--- config.mk ---
export PLATFORM = asap7
export DESIGN_NAME = core_alu_exec_flat
export DESIGN_NICKNAME = d
export VERILOG_FILES = /design/src/rtl/core_alu_ctl.sv /design/src/rtl/core_alu_exec_if.sv /design/src/rtl/core_alu_ops.sv /design/src/rtl/core_alu_exec.sv /design/src/flat_wrapper.sv
export SDC_FILE = /design/constraint.sdc
export NUM_CORES = 1
export LEC_CHECK = 0
export ABC_CLOCK_PERIOD_IN_PS = 1510
export BUFFER_PORTS_ARGS = -buffer_cell BUFx4_ASAP7_75t_R
export CORE_MARGIN = 1
export CORE_UTILIZATION = 60
export CORNER = WC
export CTS_BUF_LIST = BUFx4_ASAP7_75t_R BUFx8_ASAP7_75t_R BUFx16f_ASAP7_75t_R
export CTS_CLUSTER_DIAMETER = 25
export DETAILED_ROUTE_END_ITERATION = 8
export GPL_ROUTABILITY_DRIVEN = 0
export MAX_ROUTING_LAYER = M5
export PLACE_DENSITY_LB_ADDON = 0.1
export SYNTH_ARGS = -nofsm -noshare
export SYNTH_HDL_FRONTEND = slang
export SYNTH_SLANG_ARGS = --single-unit
--- constraint.sdc ---
# times in ps, capacitances in fF
create_clock -name clk -period 1510 [get_ports clk]
set_input_delay 226.5 -clock clk [delete_from_list [all_inputs] [get_ports clk]]
set_output_delay 226.5 -clock clk [all_outputs]
set_load 0.5 [all_outputs]
--- src/rtl/core_alu_ctl.sv ---
// ALU control word layout, flag indices and the registered response record
// shared by the ALU execution stage and its sequencer.
package core_alu_ctl;

  // One-hot control word; all-zero means nop, bit 0 is reserved and never legal.
  typedef logic [15:0] control_type;

  localparam int ctl_rsvd = 0;
  localparam int ctl_adc  = 1;
  localparam int ctl_sbc  = 2;
  localparam int ctl_cmp  = 3;
  localparam int ctl_bit  = 4;
  localparam int ctl_and  = 5;
  localparam int ctl_or   = 6;
  localparam int ctl_xor  = 7;
  localparam int ctl_rol  = 8;
  localparam int ctl_ror  = 9;
  localparam int ctl_asl  = 10;
  localparam int ctl_lsr  = 11;
  localparam int ctl_inc  = 12;
  localparam int ctl_dec  = 13;
  localparam int ctl_txl  = 14;
  localparam int ctl_txr  = 15;

  // Flag nibble ordering {N,V,Z,C}.
  localparam int flag_n = 3;
  localparam int flag_v = 2;
  localparam int flag_z = 1;
  localparam int flag_c = 0;
  typedef logic [3:0] flags_type;

  typedef struct packed {
    logic [7:0] result;
    flags_type  flags;
    logic       illegal;
  } alu_resp_type;

  // More than one bit set, or the reserved bit set.
  function automatic logic is_malformed(control_type c);
    return c[ctl_rsvd] | (|(c & (c - 16'd1)));
  endfunction

endpackage

--- src/rtl/core_alu_exec_if.sv ---
// Request/response bundle between the sequencer (master) and the ALU execution stage (slave).
interface core_alu_exec_if;
  import core_alu_ctl::*;

  logic        i_valid;
  logic        o_ready;
  control_type i_control;
  logic [7:0]  i_lhs;
  logic [7:0]  i_rhs;
  flags_type   i_flags;
  logic        o_valid;
  logic        i_ready;
  logic [7:0]  o_result;
  flags_type   o_flags;
  logic        o_illegal;

  modport slave (
    input  i_valid, i_control, i_lhs, i_rhs, i_flags, i_ready,
    output o_ready, o_valid, o_result, o_flags, o_illegal
  );

  modport master (
    output i_valid, i_control, i_lhs, i_rhs, i_flags, i_ready,
    input  o_ready, o_valid, o_result, o_flags, o_illegal
  );
endinterface

--- src/rtl/core_alu_ops.sv ---
// Purely combinational 2A03 ALU: one-hot control word in, result byte and flags out.
// No decimal mode; arithmetic is carried out 9 bits wide.
module core_alu_ops
  import core_alu_ctl::*;
#(
  parameter bit CHECK_ONEHOT = 1'b1
) (
  input  control_type i_control,
  input  logic [7:0]  i_lhs,
  input  logic [7:0]  i_rhs,
  input  flags_type   i_flags,
  output logic [7:0]  o_result,
  output flags_type   o_flags,
  output logic        o_illegal
);

  logic [8:0] w_sum_adc;
  logic [8:0] w_sum_sbc;
  logic [8:0] w_diff_cmp;
  logic       w_illegal;
  logic       w_set_nz;

  assign w_illegal  = CHECK_ONEHOT ? is_malformed(i_control) : 1'b0;
  assign w_sum_adc  = {1'b0, i_lhs} + {1'b0, i_rhs} + {8'd0, i_flags[flag_c]};
  assign w_sum_sbc  = {1'b0, i_lhs} + {1'b0, ~i_rhs} + {8'd0, i_flags[flag_c]};
  assign w_diff_cmp = {1'b0, i_lhs} + {1'b0, ~i_rhs} + 9'd1;
  assign o_illegal  = w_illegal;

  // Operation select; malformed words fall through as nop (r=lhs, flags pass).
  always_comb begin
    o_result = i_lhs;
    o_flags  = i_flags;
    w_set_nz = 1'b0;
    if (!w_illegal) begin
      if (i_control[ctl_adc]) begin
        o_result        = w_sum_adc[7:0];
        o_flags[flag_c] = w_sum_adc[8];
        o_flags[flag_v] = (i_lhs[7] == i_rhs[7]) && (w_sum_adc[7] != i_lhs[7]);
        w_set_nz        = 1'b1;
      end else if (i_control[ctl_sbc]) begin
        o_result        = w_sum_sbc[7:0];
        o_flags[flag_c] = w_sum_sbc[8];
        o_flags[flag_v] = (i_lhs[7] != i_rhs[7]) && (w_sum_sbc[7] != i_lhs[7]);
        w_set_nz        = 1'b1;
      end else if (i_control[ctl_cmp]) begin
        o_flags[flag_c] = w_diff_cmp[8];
        o_flags[flag_n] = w_diff_cmp[7];
        o_flags[flag_z] = (w_diff_cmp[7:0] == 8'd0);
      end else if (i_control[ctl_bit]) begin
        o_flags[flag_z] = ((i_lhs & i_rhs) == 8'd0);
        o_flags[flag_n] = i_rhs[7];
        o_flags[flag_v] = i_rhs[6];
      end else if (i_control[ctl_and]) begin
        o_result = i_lhs & i_rhs;
        w_set_nz = 1'b1;
      end else if (i_control[ctl_or]) begin
        o_result = i_lhs | i_rhs;
        w_set_nz = 1'b1;
      end else if (i_control[ctl_xor]) begin
        o_result = i_lhs ^ i_rhs;
        w_set_nz = 1'b1;
      end else if (i_control[ctl_rol]) begin
        o_result        = {i_rhs[6:0], i_flags[flag_c]};
        o_flags[flag_c] = i_rhs[7];
        w_set_nz        = 1'b1;
      end else if (i_control[ctl_ror]) begin
        o_result        = {i_flags[flag_c], i_rhs[7:1]};
        o_flags[flag_c] = i_rhs[0];
        w_set_nz        = 1'b1;
      end else if (i_control[ctl_asl]) begin
        o_result        = {i_rhs[6:0], 1'b0};
        o_flags[flag_c] = i_rhs[7];
        w_set_nz        = 1'b1;
      end else if (i_control[ctl_lsr]) begin
        o_result        = {1'b0, i_rhs[7:1]};
        o_flags[flag_c] = i_rhs[0];
        w_set_nz        = 1'b1;
      end else if (i_control[ctl_inc]) begin
        o_result = i_rhs + 8'd1;
        w_set_nz = 1'b1;
      end else if (i_control[ctl_dec]) begin
        o_result = i_rhs - 8'd1;
        w_set_nz = 1'b1;
      end else if (i_control[ctl_txl]) begin
        w_set_nz = 1'b1;
      end else if (i_control[ctl_txr]) begin
        o_result = i_rhs;
        w_set_nz = 1'b1;
      end
    end
    if (w_set_nz) begin
      o_flags[flag_n] = o_result[7];
      o_flags[flag_z] = (o_result == 8'd0);
    end
  end

endmodule

--- src/rtl/core_alu_exec.sv ---
// ALU execution stage: combinational ALU feeding a registered output stage
// backed by one skid entry, so the sequencer can issue one op per clock and
// a single stalled cycle never loses an accepted request.
module core_alu_exec
  import core_alu_ctl::*;
#(
  parameter bit CHECK_ONEHOT = 1'b1
) (
  input  logic            clk,
  input  logic            rst_n,
  core_alu_exec_if.slave  bus
);

  logic [7:0]   w_new_result;
  flags_type    w_new_flags;
  logic         w_new_illegal;
  alu_resp_type w_new;
  logic         w_accept;
  logic         w_out_free;

  alu_resp_type r_out;
  logic         r_out_valid;
  alu_resp_type r_skid;
  logic         r_skid_valid;

  core_alu_ops #(.CHECK_ONEHOT(CHECK_ONEHOT)) u_ops (
    .i_control (bus.i_control),
    .i_lhs     (bus.i_lhs),
    .i_rhs     (bus.i_rhs),
    .i_flags   (bus.i_flags),
    .o_result  (w_new_result),
    .o_flags   (w_new_flags),
    .o_illegal (w_new_illegal)
  );

  assign w_new      = '{result: w_new_result, flags: w_new_flags, illegal: w_new_illegal};
  assign w_accept   = bus.i_valid & ~r_skid_valid;
  assign w_out_free = ~r_out_valid | bus.i_ready;

  assign bus.o_ready   = ~r_skid_valid;
  assign bus.o_valid   = r_out_valid;
  assign bus.o_result  = r_out.result;
  assign bus.o_flags   = r_out.flags;
  assign bus.o_illegal = r_out.illegal;

  // Output stage: refill from the skid entry first so order is preserved, else from the ALU.
  always_ff @(posedge clk or negedge rst_n) begin
    if (!rst_n) begin
      r_out_valid <= 1'b0;
      r_out       <= '0;
    end else if (w_out_free) begin
      if (r_skid_valid) begin
        r_out_valid <= 1'b1;
        r_out       <= r_skid;
      end else if (w_accept) begin
        r_out_valid <= 1'b1;
        r_out       <= w_new;
      end else begin
        r_out_valid <= 1'b0;
      end
    end
  end

  // Skid entry: catches a request accepted while the output is stalled; drains whenever the output moves.
  always_ff @(posedge clk or negedge rst_n) begin
    if (!rst_n) begin
      r_skid_valid <= 1'b0;
      r_skid       <= '0;
    end else if (w_out_free) begin
      r_skid_valid <= 1'b0;
    end else if (w_accept) begin
      r_skid_valid <= 1'b1;
      r_skid       <= w_new;
    end
  end

endmodule

--- src/flat_wrapper.sv ---
// flat-port wrapper written by rule: the top's interface ports become plain ports
module core_alu_exec_flat import core_alu_ctl::*;
#(
  parameter bit CHECK_ONEHOT = 1'b1
)
  (clk, rst_n, bus_i_valid, bus_i_control, bus_i_lhs, bus_i_rhs, bus_i_flags, bus_i_ready, bus_o_ready, bus_o_valid, bus_o_result, bus_o_flags, bus_o_illegal);
  core_alu_exec_if bus_i ();
  input  logic clk;
  input  logic rst_n;
  input wire logic [$bits(bus_i.i_valid)-1:0] bus_i_valid;
  input wire logic [$bits(bus_i.i_control)-1:0] bus_i_control;
  input wire logic [$bits(bus_i.i_lhs)-1:0] bus_i_lhs;
  input wire logic [$bits(bus_i.i_rhs)-1:0] bus_i_rhs;
  input wire logic [$bits(bus_i.i_flags)-1:0] bus_i_flags;
  input wire logic [$bits(bus_i.i_ready)-1:0] bus_i_ready;
  output wire logic [$bits(bus_i.o_ready)-1:0] bus_o_ready;
  output wire logic [$bits(bus_i.o_valid)-1:0] bus_o_valid;
  output wire logic [$bits(bus_i.o_result)-1:0] bus_o_result;
  output wire logic [$bits(bus_i.o_flags)-1:0] bus_o_flags;
  output wire logic [$bits(bus_i.o_illegal)-1:0] bus_o_illegal;
  assign bus_i.i_valid = bus_i_valid;
  assign bus_i.i_control = bus_i_control;
  assign bus_i.i_lhs = bus_i_lhs;
  assign bus_i.i_rhs = bus_i_rhs;
  assign bus_i.i_flags = bus_i_flags;
  assign bus_i.i_ready = bus_i_ready;
  assign bus_o_ready = bus_i.o_ready;
  assign bus_o_valid = bus_i.o_valid;
  assign bus_o_result = bus_i.o_result;
  assign bus_o_flags = bus_i.o_flags;
  assign bus_o_illegal = bus_i.o_illegal;
  core_alu_exec #(.CHECK_ONEHOT(CHECK_ONEHOT)) u_core (.clk(clk), .rst_n(rst_n), .bus(bus_i));
endmodule
== Word level (Yosys, flattened, before mapping) ==
Index checks and enable logic that the tools add are counted.

* Add/sub/neg operators: 8
* Equality and inequality tests: 4
* Multiplexer cells: 61
* Bitwise operators: 11
* Reduce and logical (&&, ||, !) cells: 10

{| class="wikitable"
|+ Operators by type and width
! operator !! number
|-
| $mux W8 || 16
|-
| $mux W1 || 40
|-
| $mux W13 || 2
|-
| $logic_not A8 Y1 || 3
|-
| $add A8 B8 Y9 || 2
|-
| $add A9 B1 Y9 || 2
|-
| $and A16 B16 Y16 || 1
|-
| $reduce_or A16 Y1 || 1
|-
| $sub A16 B1 Y16 const B || 1
|-
| $add A9 B1 Y9 const B || 1
|-
| $add A8 B1 Y8 const B || 1
|-
| $and A8 B8 Y8 || 1
|-
| $not A8 Y8 || 1
|-
| $or A8 B8 Y8 || 1
|-
| $sub A8 B1 Y8 const B || 1
|-
| $xor A8 B8 Y8 || 1
|-
| $mux W4 || 1
|-
| $reduce_and A2 Y1 || 2
|-
| $reduce_bool A2 Y1 || 2
|-
| $mux W3 || 1
|-
| $ne A1 B1 Y1 || 3
|-
| $not A1 Y1 || 3
|-
| $logic_and A1 B1 Y1 || 2
|-
| $mux W2 || 1
|-
| other kinds (3) || 4
|}

* Register bits after elaboration: 28
* Input port bits: 40
* Output and inout bits: 15
* Logic and storage cells: 102

== Depth between registers and ports, before layout ==
Gate-level depths: netlist (run 1).

* Depth after elaboration: 20
* Depth in mapped cells: 20
* Depth with buffers taken out: 19

== Hierarchy ==
From an unflattened synthesis (run 1), not the netlist that was laid out.

* Cells, all modules: 527
* Area, all modules: 60.478 um^2

{| class="wikitable"
|+ By module, submodules not included
! module !! instances !! cells an instance !! area each (um^2) !! sequential area each (um^2)
|-
| core_alu_ops || 1 || 390 || 40.241 || 0.000
|-
| core_alu_exec || 1 || 137 || 20.237 || 10.614
|}

== Worst setup path before layout (run 1) ==
Ideal clock, no wire load.

* Path type: input -> register
* Start point: input bus_i_rhs[0]
* End point: register u_core.r_skid[2] (netlist name)
* Setup time: 34.8 ps
* Data arrival time: 1034.1 ps
* Data required time: 1475.2 ps
* Path slack: 441.1 ps
* Stages: 18
* Buffers on the path: 1
* Path through: BUFx2 INVx1 AND2x2 FAx1 INVx1 MAJx2 MAJx2 FAx1 INVx1 FAx1 INVx1 FAx1 OR5x1 XNOR2x2 OA222x2 OA21x2 AND3x1 OA31x2

* Cells in the longest elaborated chain, start to end: 18
* Elaborated cells between the ends (all ways): 36
* Those cells by class: add/sub (7); mux (22); bitwise (4); reduce/logical (3)

{| class="wikitable"
|+ Ends and longest elaborated chain
! item !! RTL line !! source
|-
| start: declaration || flat_wrapper.sv:13 || <nowiki>input wire logic [$bits(bus_i.i_rhs)-1:0] bus_i_rhs;</nowiki>
|-
| parallel branches: the longest is 17 deep, another holds $sub A8 B1 Y8 || - ||
|-
| $mux W1 * || core_alu_ops.sv:91 || <nowiki>if (w_set_nz) begin</nowiki>
|-
| end signal: assignment || core_alu_exec.sv:73 || <nowiki>r_skid <= w_new;</nowiki>
|-
| end: declaration || core_alu_exec.sv:23 || <nowiki>alu_resp_type r_skid;</nowiki>
|}

Mark *: on every way between the ends.
A chain may end at the register's enable or synchronous reset.

== Worst setup path after layout (run 1) ==
Same ends and word-level chain as after synthesis.

==> out/summary.txt, run 1 <==
Most numerous cell in the Yosys netlist: INVx1
# setup viols final: 0
Predominant post-synthesis flop cell: DFFASRHQNx1
Hold path startpoint: u_core.bus.o_flags[0]
Setup TNS: 0 ps
DRC: 0
Crit. End Element: flip-flop
CP Cell Sequence: BUFx4 > INVx1 > AND2x2 > FAx1 > INVx1 > MAJx2 > MAJx2 > FAx1 > INVx1 > FAx1 > INVx1 > FAx1 > OR5x1 > AND2x2 > AOI211x1 > OA211x2 > AO32x1 > AND3x1 > OA31x2
Worst-path clk slew: 45 ps
Reg2Reg Setup Slack: 990 ps
Async SR Flop Fraction: 100%
Power Density: 1010 nW/µm²
Deepest clock path buffer count: 2
Main area contributors after synthesis: DFFASRHQNx1, AO21x1, OA21x2
Post-layout nets: 628
DP HPWL: 1230 µm
Final hold vios: 0
DP Worst Slack: 374 ps
Leakage power: 644 nW
Core area: 101 µm²
CTS tree: done
Crit path launch type: input pin
Worst path required time: 1562 ps
Max FO, Critical Path: 15
Crit-path max cell delay: 117 ps
Antenna-violating nets left: 0
Vias in the first global route: 4877
Period utilisation layout: 70.1%
Least-Margin Pin Slew: 223 ps
Synth Warn #: 1
Cells after Synth: 534
Fin. max-slew vios: 0
Fin crit period: 1058 ps
Worst setup margin: 452 ps
Syn avg cell area: 0.116 µm²
Peak VDD IR: 0.782 mV
Number of vias per cell: 8.30
Worst R2R Path Depth: 5
Setup CP Type: input pin to flip-flop
Clock Skew: 5.26 ps
CP max stage cell: FAx1
Drt total wl: 1510 µm
Min-Delay Endpoint: u_core.bus.o_flags[0]
Skew-Pair Late Insertion Delay: 79 ps
Post-synthesis register bit count: 28
Clk Tree Root Cell: BUFx4
Yosys cell types: 42
WL/cell: 2.32 µm
Largest net degree at the start of global routing: 29
R2R Path End: u_core.r_skid[9]
Die width: 12.2 µm
Reg2reg start: u_core.r_skid_valid
First-pass GRT wire length: 2430 µm
Worst hold path type: flip-flop to flip-flop
Area of the die: 148 µm²
Run status: finished, final reports clean
Worst slew margin: 30.4%
Worst Hold Depth: 1
Synth top cells by count: INVx1, AO21x1, BUFx2, OA21x2, NAND2x1
Post_cts resized: 0
Initial Util: 61.3%
Post-synthesis sequential area ratio: 17.2%
Global route overflow: 0
# port buffers: 54
Unrepaired setup endpoints after global routing: no
I/O Pins: 55
Mapped Area: 61.9 µm²
Share of the synthesized area in the top cell type: 17.2%
CTS Buf Count: 3
First drt pass iteration count: 4
GRT Overall Usage: 16.0%
Die span in y: 12.2 µm
Fmax: 945 MHz
Ant diodes: 0
Clk sinks: 28
Post-CTS Setup Inserts: 0
CTS HTree Levels: 1
1st-iter DRT viols: 141
Synthesis-to-finish area growth: 9.71%
# rows: 37
Leading area contributor after synthesis: DFFASRHQNx1
Crit path DAT: 1110 ps
Share of layout cells above drive strength 1: 34.3%
Pwr Total: 0.0000687 W
Hold_buf cts: 0
Via count: 5411
Max Cap Violations: 0
-- logic make-up (layout without fill, tap and decap cells) --
kind of cell             Yosys count  count (layout)  synth area share, %
AO/OA/AOI/OAI                    193             193                 36.7
XOR/XNOR                          23              23                 5.96
adder cells (fa/ha/maj)           15              15                 4.24
buffers and inverters            103             120                 9.71
flip-flops                        28              28                 17.2
other                              1              28               0.0707
AND/OR/NAND/NOR                  171             171                 26.1
-- worst max-delay path by stage --
stage	slack (ps)	cells after the start	to	startpoint
2_1_floorplan	441	18	u_core.r_skid[2]	bus_i_rhs[0]
3_3_place_gp	399	18	u_core.r_skid[2]	bus_i_rhs[0]
3_5_place_dp	374	19	u_core.r_skid[2]	bus_i_rhs[0]
4_1_cts	461	19	u_core.r_skid[2]	bus_i_rhs[0]
5_1_grt	422	19	u_core.r_skid[2]	bus_i_rhs[0]
6_report	452	19	u_core.r_skid[2]	bus_i_rhs[0]
-- metal layers --
metal  global-route usage, %  up-vias  routed length [µm]
M1                         -     2003                   -
M2                      25.6     2954                 482
M3                      29.0      396                 829
M4                      1.37       58                 149
M5                      2.89        0                  52
M6                         -        0                   0
M7                         -        -                   0
-- area by class of cell --
class / instances / area, µm²
clock inverter: 1 / 0.0729
fill: 588 / 33.0
multi-input combinational: 402 / 45.2
sequential: 28 / 10.6
tie: 28 / 1.22
inverter: 60 / 2.64
timing repair buffer: 56 / 5.66
tap: 74 / 2.16
clock buffer: 3 / 0.306
-- power breakdown --
group | leakage (nW) | switching (W) | internal (W) | total (W)
clock network | 6.01 | 0.00000515 | 0.00000306 | 0.00000821
registers | 72.1 | 0.00000186 | 0.0000195 | 0.0000214
logic | 566 | 0.0000190 | 0.0000194 | 0.0000390
total | 644 | 0.0000260 | 0.0000420 | 0.0000687
-- state kept, by name, summed over array words and instances (netlist names) --
signal / flops
u_core.r_skid: 13
u_core.bus.o_result: 8
u_core.bus.o_flags: 4
u_core.bus.o_illegal: 1
u_core.bus.o_valid: 1
u_core.r_skid_valid: 1
-- layout by cell type, fill, tap and decap left out, drive strengths merged, types with 21 or more instances in the layout --
cell type / instances
INV: 61
BUF: 59
AO21: 48
OA21: 36
NAND2: 30
DFFASRHQN: 28
TIEHI: 28
OA211: 25
OR3: 24
OR4: 21
-- stage by stage --
stage	hold slack [ps]	utilization, %	cell area (µm²)	cells
detailed placement	83.1	66.9	67.5	648
floorplan	79.3	-	63.0	561
global placement	83.5	66.9	67.5	648
finish	81.7	67.3	67.9	652
global route	85.8	67.3	67.9	652
CTS	82.3	67.3	67.9	652
-- critical path, delay by kind of cell --
kind	cells	cell delay, ps
buffers and inverters	5	185
AO/OA/AOI/OAI	4	155
adder cells (fa/ha/maj)	6	310
AND/OR/NAND/NOR	4	230
Power figures use the tool's default switching activity.
==> inputs of run 2 (changes only) <==
--- a/config.mk
+++ b/config.mk
@@ -5,10 +5,10 @@
 export SDC_FILE = /design/constraint.sdc
 export NUM_CORES = 1
 export LEC_CHECK = 0
-export ABC_CLOCK_PERIOD_IN_PS = 1510
+export ABC_CLOCK_PERIOD_IN_PS = 899
 export BUFFER_PORTS_ARGS = -buffer_cell BUFx4_ASAP7_75t_R
 export CORE_MARGIN = 1
-export CORE_UTILIZATION = 60
+export CORE_UTILIZATION = 55
 export CORNER = WC
 export CTS_BUF_LIST = BUFx4_ASAP7_75t_R BUFx8_ASAP7_75t_R BUFx16f_ASAP7_75t_R
 export CTS_CLUSTER_DIAMETER = 25
==> constraint.sdc (replaced) <==
# times in ps, capacitances in fF
create_clock -name clk -period 899 [get_ports clk]
set_input_delay 134.85 -clock clk [delete_from_list [all_inputs] [get_ports clk]]
set_output_delay 134.85 -clock clk [all_outputs]
set_load 0.5 [all_outputs]
==> run 2 against run 1 <==
Net effect: cell count increased by 3.7%; critical path depth increased by 1; final area increased by 2.8%; global-route usage decreased by 0.83 points; utilization decreased by 2.7 points; total power increased by 74%; register-to-register slack got worse by 600 ps; combinational power increased by 73%; setup slack got worse by 420 ps; first-iteration DRC count decreased by 25%; clock skew decreased by 1.2 ps.
==> out/summary.txt, run 2 (synthesized netlist as in run 1, its figures left out) <==
Least-Margin Pin Slew: 219 ps
Skew-Pair Late Insertion Delay: 79 ps
Run status: finished, final reports clean
GRT Overall Usage: 15.2%
Deepest clock path buffer count: 2
Grt M3 use: 27.0%
DRC: 0
Die span in y: 12.6 µm
Initial Util: 57.3%
Worst R2R Path Depth: 5
M2 usage: 24.8%
Drt total wl: 1560 µm
Hold_buf cts: 0
CTS HTree Levels: 1
Area of the die: 159 µm²
CTS tree: done
First drt pass iteration count: 4
Fmax: 1150 MHz
GR peak layer: M3
Die width: 12.6 µm
Crit path DAT: 912 ps
Max FO, Critical Path: 4
Post-layout nets: 650
First-pass GRT wire length: 2500 µm
Ant diodes: 0
Critical path origin: bus_i_rhs[0]
Clk Tree Root Cell: BUFx4
1st-iter DRT viols: 106
Setup CP Type: input pin to flip-flop
Worst path required time: 945 ps
Largest net degree at the start of global routing: 29
Core area: 108 µm²
Antenna-violating nets left: 0
Pwr Total: 0.000119 W
Peak VDD IR: 1.50 mV
Max Cap Violations: 0
Most flop-heavy register: u_core.r_skid
Via count: 5451
Share of layout cells above drive strength 1: 36.8%
Clock Skew: 4.01 ps
I/O Pins: 55
Clk sinks: 28
Fin. max-slew vios: 0
Worst slew margin: 31.6%
Reg2Reg Setup Slack: 389 ps
Max FFs per register: 13
Period utilisation layout: 96.3%
# port buffers: 54
WL/cell: 2.31 µm
Commonest non-fill, non-tap cell in the layout: INVx1
Final Util: 64.6%
Crit. End Element: flip-flop
M4 usage: 1.06%
Worst-path clk slew: 41 ps
Worst hold path type: input pin to asynchronous set/reset pin
Vias in the first global route: 4966
Fillers: 650
Synthesis-to-finish area growth: 12.8%
Post_cts resized: 0
Post-CTS Setup Inserts: 0
# setup viols final: 0
# rows: 38
Final hold vios: 0
Power Density: 1710 nW/µm²
Crit path launch type: input pin
R2R Path End: u_core.r_skid[9]
Leakage power: 673 nW
Number of vias per cell: 8.06
Reg2reg start: u_core.r_skid_valid
Global route overflow: 0
Fin crit period: 866 ps
Most frequent cells in the layout: INVx1, BUFx4, AO21x1
CTS Buf Count: 3
DP HPWL: 1250 µm
Unrepaired setup endpoints after global routing: no
==> run 2: changes by cell type in the layout (fill, tap and decap cells not counted) <==
cell,before,now
AND2x2,19,18
AND2x4,0,1
BUFx2,2,22
BUFx3,0,2
BUFx8,0,1
INVx1,59,58
INVx3,1,0
INVx5,0,1
==> run 2: worst max-delay path, cell delays in order <==
cell and delay [ps]:
BUFx4 33, INVx5 11, AND2x4 27, FAx1 32, INVx1 29, MAJx2 48
MAJx2 44, FAx1 35, INVx1 31, FAx1 39, INVx1 31, FAx1 50
FAx1 73, INVx1 45, XNOR2x2 73, AO21x1 36, AO21x1 33, AO32x1 53
BUFx2 35, AOI21x1 17
==> run 2: layout make-up <==
type	count	area, µm²	share of cell area (%)
Multi-Input combinational cell	402	45.3	64.9
Clock buffer	4	0.481	0.690
Tie cell	28	1.22	1.76
Timing Repair Buffer	78	7.29	10.4
Tap cell	76	2.22	3.18
Inverter	60	2.70	3.87
Sequential cell	28	10.6	15.2
==> run 2: per-stage QoR <==
stage	area (µm²)	setup WS, ps	cells	setup TNS [ps]	hold WS, ps
final	69.8	32.9	676	0	64.8
after global routing	69.8	6.74	676	0	65.0
after CTS	69.8	35.6	676	0	65.6
after detailed placement	69.3	-51.4	672	-265	83.2
after global placement	69.3	-45.7	672	-214	82.6
after floorplan	63.4	-47.9	561	-206	79.3
==> run 2: worst max-delay path by stage <==
stage                     slack (ps)  depth (start not counted)                     to
after global routing               7                         20       u_core.r_skid[4]
after global placement           -46                         20  u_core.bus.o_flags[3]
after CTS                         36                         20       u_core.r_skid[4]
after detailed placement         -51                         20       u_core.r_skid[4]
after floorplan                  -48                         19  u_core.bus.o_flags[3]
final                             33                         20       u_core.r_skid[4]
==> run 2: where the power goes <==
part | internal, W | switching [W] | total, W | leakage [nW]
Clock | 0.00000767 | 0.00000826 | 0.0000159 | 8.25
Sequential | 0.0000328 | 0.00000309 | 0.0000360 | 72.1
Combinational | 0.0000341 | 0.0000326 | 0.0000673 | 593
==> run 2: layer usage <==
metal  vias to the layer above  routed length, µm
M1                        2048                  -
M2                        2982                520
M3                         371                853
M4                          50                135
M5                           0                 51
M6                           0                  0
M7                           -                  0
